<file path="src/rtl/apb_spi_pkg.sv">
// apb_spi_pkg: shared FSM state type, register addresses and CTRL/STATUS bit positions for apb_spi_regs
package apb_spi_pkg;
  typedef enum logic {IDLE, ACCESS} state_t;
  localparam logic [15:0] ADDR_CTRL   = 16'h0000;
  localparam logic [15:0] ADDR_STATUS = 16'h0002;
  localparam logic [15:0] ADDR_TXDATA = 16'h0004;
  localparam logic [15:0] ADDR_RXDATA = 16'h0006;
  localparam int CTRL_SPI_EN  = 0;
  localparam int CTRL_IRQ_EN  = 1;
  localparam int CTRL_DIV_LSB = 8;
  localparam int ST_TX_FULL   = 0;
  localparam int ST_TX_EMPTY  = 1;
  localparam int ST_RX_FULL   = 2;
  localparam int ST_RX_OVR    = 3;
endpackage

</file>
<file path="src/rtl/sync_fifo.sv">
// sync_fifo: W-bit x DEPTH (power of two) FIFO; ports clk, rst, push/din, pop/dout (0 when empty), full, empty
module sync_fifo #(
  parameter int W = 16,
  parameter int DEPTH = 4
) (
  input  logic         clk,
  input  logic         rst,
  input  logic         push,
  input  logic         pop,
  input  logic [W-1:0] din,
  output logic [W-1:0] dout,
  output logic         full,
  output logic         empty
);
  localparam int AW = $clog2(DEPTH);
  logic [W-1:0] mem [DEPTH];
  logic [AW:0] wp, rp;
  logic do_push, do_pop;
  assign empty = wp == rp;
  assign full = (wp[AW] != rp[AW]) && (wp[AW-1:0] == rp[AW-1:0]);
  assign do_push = push & ~full;
  assign do_pop = pop & ~empty;
  assign dout = empty ? '0 : mem[rp[AW-1:0]];
  always_ff @(posedge clk) begin
    if (rst) begin
      wp <= '0;
      rp <= '0;
    end else begin
      wp <= wp + {{AW{1'b0}}, do_push};
      rp <= rp + {{AW{1'b0}}, do_pop};
    end
  end
  always_ff @(posedge clk) if (do_push) mem[wp[AW-1:0]] <= din;
endmodule

</file>
<file path="src/rtl/apb_spi_regs.sv">
// apb_spi_regs: APB register bank for SPI (pclk/rst, APB psel..pslverr, tx_data/valid/ready stream, rx_data/valid strobe, spi_en/clk_div/irq); APB_SPI_PSLVERR_EN enables pslverr
module apb_spi_regs
  import apb_spi_pkg::*;
#(
  parameter int WAIT_STATES = 0,
  parameter int TX_DEPTH = 4
) (
  input  logic        pclk,
  input  logic        rst,
  input  logic        psel,
  input  logic        penable,
  input  logic        pwrite,
  input  logic [15:0] paddr,
  input  logic [15:0] pwdata,
  output logic [15:0] prdata,
  output logic        pready,
  output logic        pslverr,
  output logic [15:0] tx_data,
  output logic        tx_valid,
  input  logic        tx_ready,
  input  logic [15:0] rx_data,
  input  logic        rx_valid,
  output logic        spi_en,
  output logic [7:0]  clk_div,
  output logic        irq
);
  state_t state;
  logic [3:0] cnt;
  logic irq_en, rx_full, rx_overrun, tx_full, tx_empty;
  logic [15:0] rx_hold, rdata;
  logic commit, wr, rd, hit_ctrl, hit_st, hit_tx, hit_rx;
  assign hit_ctrl = paddr == ADDR_CTRL;
  assign hit_st = paddr == ADDR_STATUS;
  assign hit_tx = paddr == ADDR_TXDATA;
  assign hit_rx = paddr == ADDR_RXDATA;
  assign commit = psel & penable & pready;
  assign wr = commit & pwrite;
  assign rd = commit & ~pwrite;
  assign tx_valid = ~tx_empty;
  always_comb begin
    rdata = hit_ctrl ? {clk_div, 6'b0, irq_en, spi_en} :
            hit_st   ? {12'b0, rx_overrun, rx_full, tx_empty, tx_full} :
            hit_rx   ? rx_hold : '0;
  end
  assign prdata = (pready & ~pwrite) ? rdata : '0;
`ifdef APB_SPI_PSLVERR_EN
  logic err;
  assign err = ~(hit_ctrl | hit_st | hit_tx | hit_rx) | (pwrite & hit_rx) |
               (~pwrite & hit_tx) | (pwrite & hit_tx & tx_full);
  assign pslverr = pready & err;
`else
  assign pslverr = 1'b0;
`endif
  always_ff @(posedge pclk) begin
    if (rst) begin
      state <= IDLE;
      cnt <= '0;
      pready <= 1'b0;
    end else if (state == IDLE) begin
      if (psel & ~penable) begin
        state <= ACCESS;
        cnt <= 4'(WAIT_STATES);
        pready <= WAIT_STATES == 0;
      end
    end else if (pready) begin
      state <= IDLE;
      pready <= 1'b0;
    end else begin
      cnt <= cnt - 4'd1;
      pready <= cnt == 4'd1;
    end
  end
  always_ff @(posedge pclk) begin
    if (rst) begin
      spi_en <= 1'b0;
      irq_en <= 1'b0;
      clk_div <= '0;
      rx_hold <= '0;
      rx_full <= 1'b0;
      rx_overrun <= 1'b0;
      irq <= 1'b0;
    end else begin
      if (wr & hit_ctrl) begin
        spi_en <= pwdata[CTRL_SPI_EN];
        irq_en <= pwdata[CTRL_IRQ_EN];
        clk_div <= pwdata[CTRL_DIV_LSB +: 8];
      end
      if (rx_valid) rx_hold <= rx_data;
      rx_full <= rx_valid | (rx_full & ~(rd & hit_rx));
      rx_overrun <= (rx_valid & rx_full & ~(rd & hit_rx)) |
                    (rx_overrun & ~(wr & hit_st & pwdata[ST_RX_OVR]));
      irq <= irq_en & (rx_full | rx_overrun);
    end
  end
  sync_fifo #(.W(16), .DEPTH(TX_DEPTH)) u_tx_fifo (
    .clk  (pclk),
    .rst  (rst),
    .push (wr & hit_tx),
    .pop  (tx_ready),
    .din  (pwdata),
    .dout (tx_data),
    .full (tx_full),
    .empty(tx_empty)
  );
endmodule

</file>
<file path="config.mk">
export PLATFORM = ihp-sg13g2
export DESIGN_NAME = apb_spi_regs
export DESIGN_NICKNAME = d
export VERILOG_FILES = /design/src/rtl/apb_spi_pkg.sv /design/src/rtl/sync_fifo.sv /design/src/rtl/apb_spi_regs.sv
export SDC_FILE = /design/constraint.sdc
export NUM_CORES = 1
export LEC_CHECK = 0
export BUFFER_PORTS_ARGS = -buffer_cell sg13g2_buf_2
export CAP_MARGIN = 20
export CORE_ASPECT_RATIO = 0.8
export CORE_UTILIZATION = 46
export CTS_BUF_LIST = sg13g2_buf_2 sg13g2_buf_4 sg13g2_buf_8
export CTS_CLUSTER_SIZE = 4
export DETAILED_ROUTE_END_ITERATION = 10
export GPL_TIMING_DRIVEN = 0
export MAX_ROUTING_LAYER = Metal4
export PLACE_DENSITY = 0.69
export SKIP_CTS_REPAIR_TIMING = 1
export SLEW_MARGIN = 10
export SYNTH_ARGS = -nofsm -noshare
export SYNTH_HDL_FRONTEND = slang
export SYNTH_SLANG_ARGS = --single-unit
</file>
<file path="constraint.sdc">
create_clock -name pclk -period 1.65 [get_ports pclk]
set_input_delay 0.2475 -clock pclk [delete_from_list [all_inputs] [get_ports pclk]]
set_output_delay 0.2475 -clock pclk [all_outputs]
set_load 0.005 [all_outputs]
</file>
==> implementation parameters, run 1 <==
Parameter                              Value

Status
  Status ... complete, but fails checks
  Violations in the final reports ... fanout limit

Critical path
  Top Family by Delay on Critical Path ... buffers and inverters
  R2r setup slk ... between 100 and 150 ps
  Worst Path Buf+Inv ... 4
  Crit path capture type ... output port
  Crit path max fanout ... 4
  Crit path DAT ... 1320 ps
  WP depth ... 9
  Startpoint class of the critical path ... flop
  Critical Path Max Stage Delay ... between 200 and 250 ps
  Worst Reg-to-Reg Cells ... 9
  Sequence of cells on the critical path ... buf_8 > xnor2_1 > nand3_1 > buf_2 > buf_8 > o21ai_1 > a22oi_1 > nor2_2 > buf_2
  Crit path required time ... 1400 ps
  Start-to-end type of the worst setup path ... flop to output port
  Critical Path Slowest Stage Cell ... sg13g2_dfrbpq_2

Pwr
  Cell internal power dissipation ... 4.32 mW
  IR Drop Worst-Case VDD ... 8.45 mV
  Sw Ratio ... 0.147
  Clk network pwr share ... 0.274
  Sw power ... around 0.74 mW
  Static power due to leakage ... 561 nW
  Part of the power in combinational logic ... 0.034
  Portion of total power attributed to sequential cells ... 0.692
  Ratio of total power to cell area ... 426 mW/mm²

Cells and area
  Most frequent cells in the layout ... sg13g2_tiehi (105), sg13g2_buf_2 (104), sg13g2_dfrbpq_1 (103)
  Layout filler cell count ... 1,040
  Number of nets at the end of the flow ... about 750
  Area growth from synthesis to layout ... 27.5%
  Ratio of cells with drive above 1 in the final layout ... 0.222
  Most common cell after layout, fill and taps aside ... sg13g2_tiehi
  Diodes inserted ... 0

Timing
  Final setup margin ... 77.9 ps
  RSZ-0062 raised after global routing ... true
  Max-fanout violation count ... 1
  Relative slew slack ... 0.865
  Transition time of the tightest slew-check pin ... 338 ps
  Fin. Hold Viols ... 0
  Maximum operating frequency ... 0.636 GHz
  Post-Route Skew ... 2.06 ps
  Final setup fails ... 0
  Minimum clock period after layout ... 1570 ps
  Count of final max-slew check failures ... 0
  Part of the cycle the worst path needs ... 0.953
  Final setup TNS ... 0 ps

Routing
  Remaining routing DRC violations ... 0
  Metal3 routed wirelength ... 7.95 mm
  Drt wl/cell ... 25.9 µm
  Routed wl Metal4 ... around 330 µm
  Average via count per standard cell ... 5.35
  First-pass iteration count of the detailed router ... 4
  Initial detailed-routing violation count ... 155
  Routed via count ... roughly 3,700
  Routed Metal2 length ... 9.70 mm
  Antenna-violating nets left ... 0
  Total Wirelength ... 18.0 mm

Place
  Port buffer count ... between 90 and 100
  Post-Place Worst Slack ... -386 ps
  RePlAce Congestion ... ~0.64
  Half-perimeter wire length after detailed placement ... 14.1 mm

Clocking
  Buffer depth of the longest clock path ... 2
  Register clock-pin slew on the reported worst setup and hold paths ... around 30 ps
  CTS Sinks ... 105
  TritonCTS buffer count ... 17
  Clock insertion delay at the later pin of the skew report ... 230 ps
  Root Driver ... sg13g2_buf_8
  H-tree levels ... 4
  CTS tree ... built

Floorplan
  Die Span Y ... 162 µm
  Starting density of the core ... 0.471
  Boundary Pins ... 100
  Die footprint ... 0.0315 mm²
  TAP cells ... 0
  Die Width ... 194 µm
  FP Rows ... 33
  Core Area ... slightly below 0.02 mm²

Run
  Max-capacitance violation count ... 0

Synth
  Area share of the largest cell type after synthesis ... 0.553
  Yosys warning count ... 1
  Synthesized cell area ... ~0.0093 mm²
  Post-synth cell types ... 32
  Cell type with the highest aggregate area in the netlist ... sg13g2_dfrbpq_1
  Cells after synthesis ... around 430
  #FFs+latches synth ... 105
  Seq/Total Area, Yosys ... 0.553
  Main combinational cell family by area after synthesis ... multiplexers
  Area fraction in compound gates after synthesis ... 0.0536
  Fraction of synthesized area in multiplexers ... 0.192
  Mean area per synthesized cell ... 21.5 µm²
  Xor/xnor share of the synthesized area ... 0.0140
  Ranking of synthesized cells by area ... sg13g2_dfrbpq_1 (55%), sg13g2_mux2_1 (13%), sg13g2_mux4_1 (6.6%), sg13g2_nand2_1 (4.6%), sg13g2_a21oi_1 (2.9%)
  Share of synthesized cell area in and, or, nand and nor gates ... 0.136

Hold path
  Hold Path Stages ... 3
  Kind of path behind the tightest hold check ... input port to flop

Global routing
  Largest net degree at the start of global routing ... 17
  Combined global-route utilization of all metal layers ... 0.107
  Initial antenna violation count ... 0
  First-pass GRT wire length ... about 27 mm
  Total congestion overflow after global routing ... 0
  Via count of the first global-routing pass ... 4,067
worst paths after layout:
check                                  start                            end
hold reg to reg     rx_hold[15]$_SDFFE_PP0P_       rx_hold[15]$_SDFFE_PP0P_
setup reg to reg  u_tx_fifo.rp[1]$_SDFF_PP0_  u_tx_fifo.mem[3][7]$_DFFE_PP_
setup / recovery  u_tx_fifo.rp[1]$_SDFF_PP0_                      prdata[1]
hold / removal                   rx_data[15]       rx_hold[15]$_SDFFE_PP0P_
power groups by stage:
stage	clock [mW]	combinational [mW]	sequential [mW]
final	1.39	0.171	3.50
after global routing	1.53	0.195	3.50
after CTS	1.42	0.166	3.50
after detailed placement	0	0.166	3.54
after global placement	0	0.156	3.54
after floorplan	0	0.0827	3.53
state kept, by name, summed over array words and instances (netlist names):
name,count
u_tx_fifo.wp,3
irq_en,1
rx_overrun,1
clk_div,8
cnt,4
spi_en,1
irq,1
pready,1
state,1
u_tx_fifo.mem,64
rx_hold,16
u_tx_fifo.rp,3
rx_full,1
stage by stage:
stage,utilization,area (µm²),hold WS [ps],instances,power [mW]
floorplan,-,10100,265,537,3.61
global placement,0.554,10900,289,634,3.69
detailed placement,0.562,11100,291,656,3.70
CTS,0.584,11500,176,680,5.09
global route,0.600,11900,162,695,5.22
finish,0.600,11900,186,695,5.06
synthesized netlist by cell type:
| library cell | n |
|---|---|
| sg13g2_nor3_1 | 3 |
| sg13g2_mux2_1 | 65 |
| sg13g2_and4_1 | 4 |
| sg13g2_nor4_1 | 2 |
| sg13g2_xor2_1 | 3 |
| sg13g2_tiehi | 1 |
| sg13g2_nor4_2 | 3 |
| sg13g2_o21ai_1 | 8 |
| sg13g2_dfrbpq_1 | 105 |
| sg13g2_nor2_1 | 27 |
| sg13g2_nor3_2 | 3 |
| sg13g2_inv_1 | 8 |
| sg13g2_and3_1 | 1 |
| sg13g2_nand3_1 | 7 |
| sg13g2_nand2b_1 | 3 |
| sg13g2_a22oi_1 | 13 |
| sg13g2_a21oi_1 | 30 |
| sg13g2_nand4_1 | 4 |
| sg13g2_buf_4 | 4 |
| sg13g2_mux4_1 | 16 |
| sg13g2_buf_16 | 3 |
| sg13g2_or3_1 | 1 |
| sg13g2_a21o_1 | 1 |
| sg13g2_nand2_1 | 59 |
| sg13g2_nor2b_1 | 4 |
| sg13g2_tielo | 1 |
| sg13g2_buf_8 | 3 |
| sg13g2_buf_2 | 4 |
| sg13g2_buf_1 | 17 |
| sg13g2_xnor2_1 | 6 |
| sg13g2_nand3b_1 | 1 |
| sg13g2_and2_1 | 23 |
tightest hold or removal path, cell delays in order:
cell            delay [ps]
sg13g2_buf_2            60
sg13g2_nand2_1          30
sg13g2_a21oi_1          50
routing by layer:
layer	part of all wire	vias to the layer above	track usage
Metal5	0	-	-
Metal3	0.44	64	0.127
Metal4	0.018	0	0.000280
Metal2	0.54	1616	0.187
Metal1	-	2036	-
area by class of cell:
| type | instances | area (µm²) | share of cell area |
|---|---|---|---|
| clock inverters | 7 | 38.1 | 0.00321 |
| flip-flops and latches | 105 | 5150 | 0.434 |
| inverters | 8 | 43.5 | 0.00367 |
| plain buffers | 29 | 463 | 0.0390 |
| repair buffers | 136 | 1320 | 0.111 |
| tie cells | 106 | 769 | 0.0648 |
| clock buffers | 17 | 401 | 0.0338 |
| multi-input cells | 287 | 3690 | 0.311 |
cells by family after synthesis:
logic type | after synthesis
other | 2
AND/OR/NAND/NOR | 145
multiplexers | 81
XOR/XNOR | 9
AO/OA/AOI/OAI | 52
flip-flops | 105
buffers and inverters | 39
(Power assumes the default switching activity.)
==> inputs of run 2 (changes only) <==
--- a/config.mk
+++ b/config.mk
@@ -11,3 +11,3 @@
 export CORE_UTILIZATION = 46
-export CTS_BUF_LIST = sg13g2_buf_2 sg13g2_buf_4 sg13g2_buf_8
+export CTS_BUF_LIST = sg13g2_buf_2
 export CTS_CLUSTER_SIZE = 4
==> constraint.sdc (replaced) <==
create_clock -name pclk -period 1.65 [get_ports pclk]
set_input_delay 0.0825 -clock pclk [delete_from_list [all_inputs] [get_ports pclk]]
set_output_delay 0.0825 -clock pclk [all_outputs]
set_load 0.005 [all_outputs]
==> implementation parameters, run 2 (same netlist as run 1, synthesis figures left out) <==
Parameter                              Value

Status
  Status ... complete, but fails checks
  Violations in the final reports ... fanout limit

Timing
  Fin. Hold Viols ... 0 (unchanged)
  Relative slew slack ... 0.854 (-0.0118)
  Maximum operating frequency ... 0.653 GHz (+2.7%)
  Part of the cycle the worst path needs ... 0.928 (-0.0252)
  Count of final max-slew check failures ... 0 (unchanged)
  Post-Route Skew ... 12.9 ps (+10.9 ps)
  RSZ-0062 raised after global routing ... true
  Max-fanout violation count ... 1 (unchanged)
  Final setup fails ... 0 (unchanged)
  Final setup TNS ... 0 ps (unchanged)
  Transition time of the tightest slew-check pin ... 367 ps (+29.6 ps)
  Minimum clock period after layout ... 1530 ps (-41.6 ps)

Critical path
  Worst Path Buf+Inv ... 4 (unchanged)
  Start-to-end type of the worst setup path ... flop to output port
  Critical Path Max Stage Delay ... 210 ps (about the same)
  Startpoint class of the critical path ... flop
  Startpoint of the most critical register-to-register path ... u_tx_fifo.wp[0]$_SDFF_PP0_
  Crit path capture type ... output port
  WP depth ... 9 (unchanged)
  Crit path required time ... 1570 ps (+170 ps)
  R2r setup slk ... 120 ps (about the same)
  Worst reg2reg path endpoint ... u_tx_fifo.mem[1][8]$_DFFE_PP_
  Sequence of cells on the critical path ... buf_8 > xnor2_1 > nand3_1 > buf_2 > buf_8 > o21ai_1 > a22oi_1 > nor2_2 > buf_2
  Critical Path Slowest Stage Cell ... sg13g2_dfrbpq_2
  Top Family by Delay on Critical Path ... buffers and inverters
  Worst Reg-to-Reg Cells ... 8 (-1)
  Crit path max fanout ... 4 (unchanged)
  Crit path DAT ... 1450 ps (+130 ps)

Cells and area
  Diodes inserted ... 0 (unchanged)
  FF+latch area ... 0.00515 mm² (about the same)
  Cell area after layout ... 0.0121 mm² (+2.4%)
  Most common cell after layout, fill and taps aside ... sg13g2_buf_2
  Share of the core filled with cells in the final layout ... 0.615 (+0.0143)
  Area of the multi-input gates ... 0.00369 mm² (unchanged)
  Number of nets at the end of the flow ... 779 (+4.6%)
  Most frequent cells in the layout ... sg13g2_buf_2 (118), sg13g2_tiehi (105), sg13g2_dfrbpq_1 (102)
  Area growth from synthesis to layout ... 30.5%
  Layout filler cell count ... 1,022 (-1.7%)
  Flip-flop count of the largest register, all copies and words added ... 64 (unchanged)
  Ratio of cells with drive above 1 in the final layout ... 0.204 (-0.0172)

Global routing
  Combined global-route utilization of all metal layers ... 0.106 (-0.000860)
  Via count of the first global-routing pass ... 4,064 (-0.074%)
  First-pass GRT wire length ... 27.3 mm (-0.37%)
  Largest net degree at the start of global routing ... 17 (unchanged)
  Initial antenna violation count ... 0 (unchanged)
  Total congestion overflow after global routing ... 0 (unchanged)

Place
  Port buffer count ... 97 (unchanged)
  Half-perimeter wire length after detailed placement ... 14.1 mm (unchanged)
  RePlAce Congestion ... 0.642 (unchanged)
  Standard cell area after detailed placement ... 0.0111 mm² (unchanged)

Routing
  Metal3 routed wirelength ... 7.96 mm (about the same)
  Routed Metal2 length ... 10.1 mm (+4.2%)
  Routed wl Metal4 ... 399 µm (+23%)
  First-pass iteration count of the detailed router ... 6 (+2)
  Routed via count ... 3,852 (+3.7%)
  Antenna-violating nets left ... 0 (unchanged)
  Total Wirelength ... 18.5 mm (+2.7%)
  Initial detailed-routing violation count ... 172 (+11%)
  Remaining routing DRC violations ... 0 (unchanged)
  Average via count per standard cell ... 5.28 (-1.2%)
  Drt wl/cell ... 25.3 µm (-2.1%)

Clocking
  Buffer depth of the longest clock path ... 2 (unchanged)
  Root Driver ... sg13g2_buf_2
  CTS tree ... built
  TritonCTS buffer count ... 17 (unchanged)
  Clock insertion delay at the later pin of the skew report ... 360 ps (+130 ps)
  Register clock-pin slew on the reported worst setup and hold paths ... 80 ps (+50 ps)
  H-tree levels ... 4 (unchanged)
  CTS Sinks ... 105 (unchanged)

Run
  Max-capacitance violation count ... 0 (unchanged)

Hold path
  Source of the worst hold timing path ... psel
  Kind of path behind the tightest hold check ... input port to flop
  Worst-case hold path end point ... pready$_SDFFE_PP0P_
  Hold Path Stages ... 5 (+2)

Floorplan
  Boundary Pins ... 100 (unchanged)
  Core Area ... 0.0198 mm² (unchanged)
  FP Rows ... 33 (unchanged)
  Die Span Y ... 162 µm (unchanged)
  Die Width ... 194 µm (unchanged)
  Starting density of the core ... 0.471 (unchanged)
  Die footprint ... 0.0315 mm² (unchanged)
  TAP cells ... 0 (unchanged)

Pwr
  Total Power ... 4.44 mW (-12%)
  Static power due to leakage ... 546 nW (-2.7%)
  Ratio of total power to cell area ... 365 mW/mm² (-14%)
  IR Drop Worst-Case VDD ... 5.07 mV (-40%)
[run 2: area by class of cell]
class / count / area share
multi-input combinational: 287 / 0.303
sequential: 105 / 0.424
timing repair buffer: 169 / 0.151
clock inverter: 7 / 0.00314
clock buffer: 17 / 0.0127
buffer: 30 / 0.0391
inverter: 8 / 0.00358
tie: 106 / 0.0633
[run 2: metrics by stage]
stage	setup WS (ps)	hold WS (ps)	cells
floorplan	365	188	537
global placement	72.1	258	634
detailed placement	-350	261	656
CTS	-596	-128	680
global route	-52.9	21.4	729
finish	119	75.2	729
[run 2: power breakdown]
part	total [mW]	internal [mW]	switching (mW)
logic	0.225	0.112	0.114
registers	3.45	3.44	0.0158
clock network	0.757	0.215	0.542
total	4.44	3.77	0.671
[run 2: how the worst max path moves through the flow]
stage | from | slack [ps] | to
after floorplan | paddr[14] | 360 | u_tx_fifo.mem[0][10]$_DFFE_PP_
after global placement | paddr[14] | 70 | u_tx_fifo.mem[1][7]$_DFFE_PP_
after detailed placement | u_tx_fifo.rp[1]$_SDFF_PP0_ | -350 | u_tx_fifo.mem[2][4]$_DFFE_PP_
after CTS | u_tx_fifo.rp[0]$_SDFF_PP0_ | -600 | tx_data[8]
after global routing | u_tx_fifo.wp[0]$_SDFF_PP0_ | -50 | prdata[1]
final | u_tx_fifo.wp[0]$_SDFF_PP0_ | 120 | prdata[1]
[run 2: layer usage]
metal	GRT usage	part of all wire
Metal4	0.000561	0.022
Metal3	0.127	0.43
Metal5	-	0
Metal2	0.184	0.55
[run 2: worst reg2reg max path: cells and delay by family, from the launching register on]
family        cells  stage delay, ps
buf+inv           3             440
simple gates      3             430
mux               1             230
flops             1             210
xor+xnor          1             120
==> inputs of run 3 (changes only) <==
Settings changed: CTS_BUF_LIST sg13g2_buf_2 to sg13g2_buf_16, RECOVER_POWER set to 25, REMOVE_ABC_BUFFERS set to 1.
==> implementation parameters, run 3 (same netlist as run 1, synthesis figures left out) <==
Parameter                              Value

Hold path
  Source of the worst hold timing path ... rx_data[2]
  Kind of path behind the tightest hold check ... input port to flop

Critical path
  Start-to-end type of the worst setup path ... flop to flop
  Sequence of cells on the critical path ... buf_1 > buf_8 > xnor2_1 > nand3b_1 > and4_1 > nand3_1 > buf_4 > buf_4 > mux2_1
  R2r setup slk ... 120 ps (about the same)
  Crit path DAT ... 1630 ps (+180 ps)
  Top Family by Delay on Critical Path ... buffers and inverters
  Crit path required time ... 1740 ps (+170 ps)
  Crit path capture type ... flop
  Critical Path Max Stage Delay ... 200 ps (about the same)
  Startpoint class of the critical path ... flop
  Startpoint of the worst setup timing path ... u_tx_fifo.rp[1]$_SDFF_PP0_
  Crit path max fanout ... 8 (+4)
  Critical Path Slowest Stage Cell ... sg13g2_dfrbpq_1
  Startpoint of the most critical register-to-register path ... u_tx_fifo.rp[1]$_SDFF_PP0_
  Cell type with the highest occurrence count on the critical path ... sg13g2_buf_4
  Worst Path Buf+Inv ... 4 (unchanged)

Clocking
  CTS tree ... built
  CTS Sinks ... 105 (unchanged)
  Register clock-pin slew on the reported worst setup and hold paths ... 30 ps (-50 ps)
  Clock insertion delay at the later pin of the skew report ... 210 ps (-150 ps)
  H-tree levels ... 4 (unchanged)
  Root Driver ... sg13g2_buf_16
  TritonCTS buffer count ... 17 (unchanged)
  Buffer depth of the longest clock path ... 2 (unchanged)

Timing
  RSZ-0062 raised after global routing ... false
  Max-fanout violation count ... 1 (unchanged)
  Maximum operating frequency ... 0.652 GHz (-0.27%)
  Count of final max-slew check failures ... 0 (unchanged)
  Min Hold Slack ... 43.3 ps (-31.9 ps)
  Final setup fails ... 0 (unchanged)
  Part of the cycle the worst path needs ... 0.930 (+0.00250)
  Post-Route Skew ... 5.85 ps (-7.08 ps)
  Minimum clock period after layout ... 1530 ps (+4.13 ps)
  Transition time of the tightest slew-check pin ... 423 ps (+56.0 ps)
  Relative slew slack ... 0.831 (-0.0223)
  Fin. Hold Viols ... 0 (unchanged)

Global routing
  First-pass GRT wire length ... 27.3 mm (unchanged)
  Initial antenna violation count ... 0 (unchanged)
  Largest net degree at the start of global routing ... 17 (unchanged)
  Total congestion overflow after global routing ... 0 (unchanged)
  Combined global-route utilization of all metal layers ... 0.106 (about the same)
  Via count of the first global-routing pass ... 3,932 (-3.2%)

Pwr
  Clk network pwr share ... 0.378 (+0.207)
  Sw power ... 0.859 mW (+28%)
  Static power due to leakage ... 577 nW (+5.7%)
  Cell internal power dissipation ... 5.05 mW (+34%)
  Total Power ... 5.91 mW (+33%)
  IR Drop Worst-Case VDD ... 4.50 mV (-11%)
  Portion of total power attributed to sequential cells ... 0.593 (-0.186)
  Part of the power in combinational logic ... 0.028 (-0.023)
  Sw Ratio ... 0.145 (-0.00599)
  Ratio of total power to cell area ... 505 mW/mm² (+38%)

Floorplan
  Die Span Y ... 162 µm (unchanged)
  Core Area ... 0.0198 mm² (unchanged)
  Starting density of the core ... 0.471 (unchanged)
  Die footprint ... 0.0315 mm² (unchanged)
  Boundary Pins ... 100 (unchanged)
  Die Width ... 194 µm (unchanged)
  TAP cells ... 0 (unchanged)
  FP Rows ... 33 (unchanged)

Place
  Standard cell area after detailed placement ... 0.0108 mm² (-3.1%)
  Port buffer count ... 98 (+1.0%)
  Half-perimeter wire length after detailed placement ... 13.6 mm (-3.3%)
  RePlAce Congestion ... 0.679 (+5.8%)

Routing
  Routed via count ... 3,604 (-6.4%)
  Remaining routing DRC violations ... 0 (unchanged)
  Drt wl/cell ... 26.6 µm (+5.0%)
  Total Wirelength ... 17.8 mm (-3.7%)
  Initial detailed-routing violation count ... 160 (-7.0%)
  Antenna-violating nets left ... 0 (unchanged)
  First-pass iteration count of the detailed router ... 4 (-2)
  Average via count per standard cell ... 5.40 (+2.1%)

Cells and area
  Number of nets at the end of the flow ... 718 (-7.8%)
  Most frequent cells in the layout ... sg13g2_dfrbpq_1 (105), sg13g2_tiehi (105), sg13g2_buf_2 (91)
  Flip-flop count of the largest register, all copies and words added ... 64 (unchanged)
  Cell area after layout ... 0.0117 mm² (-3.6%)
  Area growth from synthesis to layout ... 25.8%
  Diodes inserted ... 0 (unchanged)
  Ratio of cells with drive above 1 in the final layout ... 0.187 (-0.0173)

Status
  Status ... complete, but fails checks
  Violations in the final reports ... fanout limit

Run
  Max-capacitance violation count ... 0 (unchanged)
run 3: cell count changes in the layout (fill, tap and decap cells not counted):
cell / previous run / this run
sg13g2_buf_4: 7 / 8
sg13g2_nor3_1: 3 / 2
sg13g2_buf_8: 11 / 2
sg13g2_dlygate4sd3_1: 37 / 0
sg13g2_nor2_1: 26 / 27
sg13g2_dfrbpq_2: 3 / 0
sg13g2_dfrbpq_1: 102 / 105
sg13g2_buf_2: 118 / 91
sg13g2_nor2_2: 1 / 0
sg13g2_buf_16: 3 / 17
sg13g2_nor3_2: 3 / 4
sg13g2_buf_1: 40 / 37
run 3: final cells by class:
cell class                 count  area (µm²)
tie                          106         769
fill                         997        8050
clock buffer                  17         771
sequential                   105        5140
multi-input combinational    287        3690
inverter                       8        43.5
clock inverter                 7        38.1
timing repair buffer         138        1260
run 3: tightest hold or removal path, delay by kind of cell:
kind                   cells  cell delay [ps]
AND/OR/NAND/NOR            1               30
AO/OA/AOI/OAI              1               50
buffers and inverters      1               60
run 3: metal layers:
metal	global-route usage	vias up	wire length, µm
Metal5	-	-	0
Metal4	0	0	155
Metal3	0.126	38	7860
Metal2	0.186	1594	9760
Metal1	-	1972	-
run 3: path summary, 6_finish.rpt:
kind	end	depth (start not counted)
worst min register to register	rx_hold[15]$_SDFFE_PP0P_	2
worst max-delay path	u_tx_fifo.mem[1][10]$_DFFE_PP_	9
worst max register to register	u_tx_fifo.mem[1][10]$_DFFE_PP_	9
worst min-delay path	rx_hold[2]$_SDFFE_PP0P_	3
run 3: metrics by stage:
step | setup WS [ps] | utilization | cells | TNS, ps
after global placement | -1090 | 0.533 | 604 | -78840
after detailed placement | -373 | 0.545 | 636 | -17760
after global routing | 10.5 | 0.593 | 668 | 0
final | 115 | 0.593 | 668 | 0
after CTS | -405 | 0.585 | 660 | -22260
after floorplan | -477 | - | 506 | -25340
run 3: power by group through the flow:
| stage | Combinational [mW] | Sequential [mW] | Clock (mW) |
|---|---|---|---|
| detailed placement | 0.164 | 3.54 | 0 |
| floorplan | 0.0717 | 3.53 | 0 |
| global placement | 0.152 | 3.54 | 0 |
| finish | 0.168 | 3.51 | 2.24 |
| CTS | 0.165 | 3.51 | 2.26 |
| global route | 0.190 | 3.51 | 2.35 |
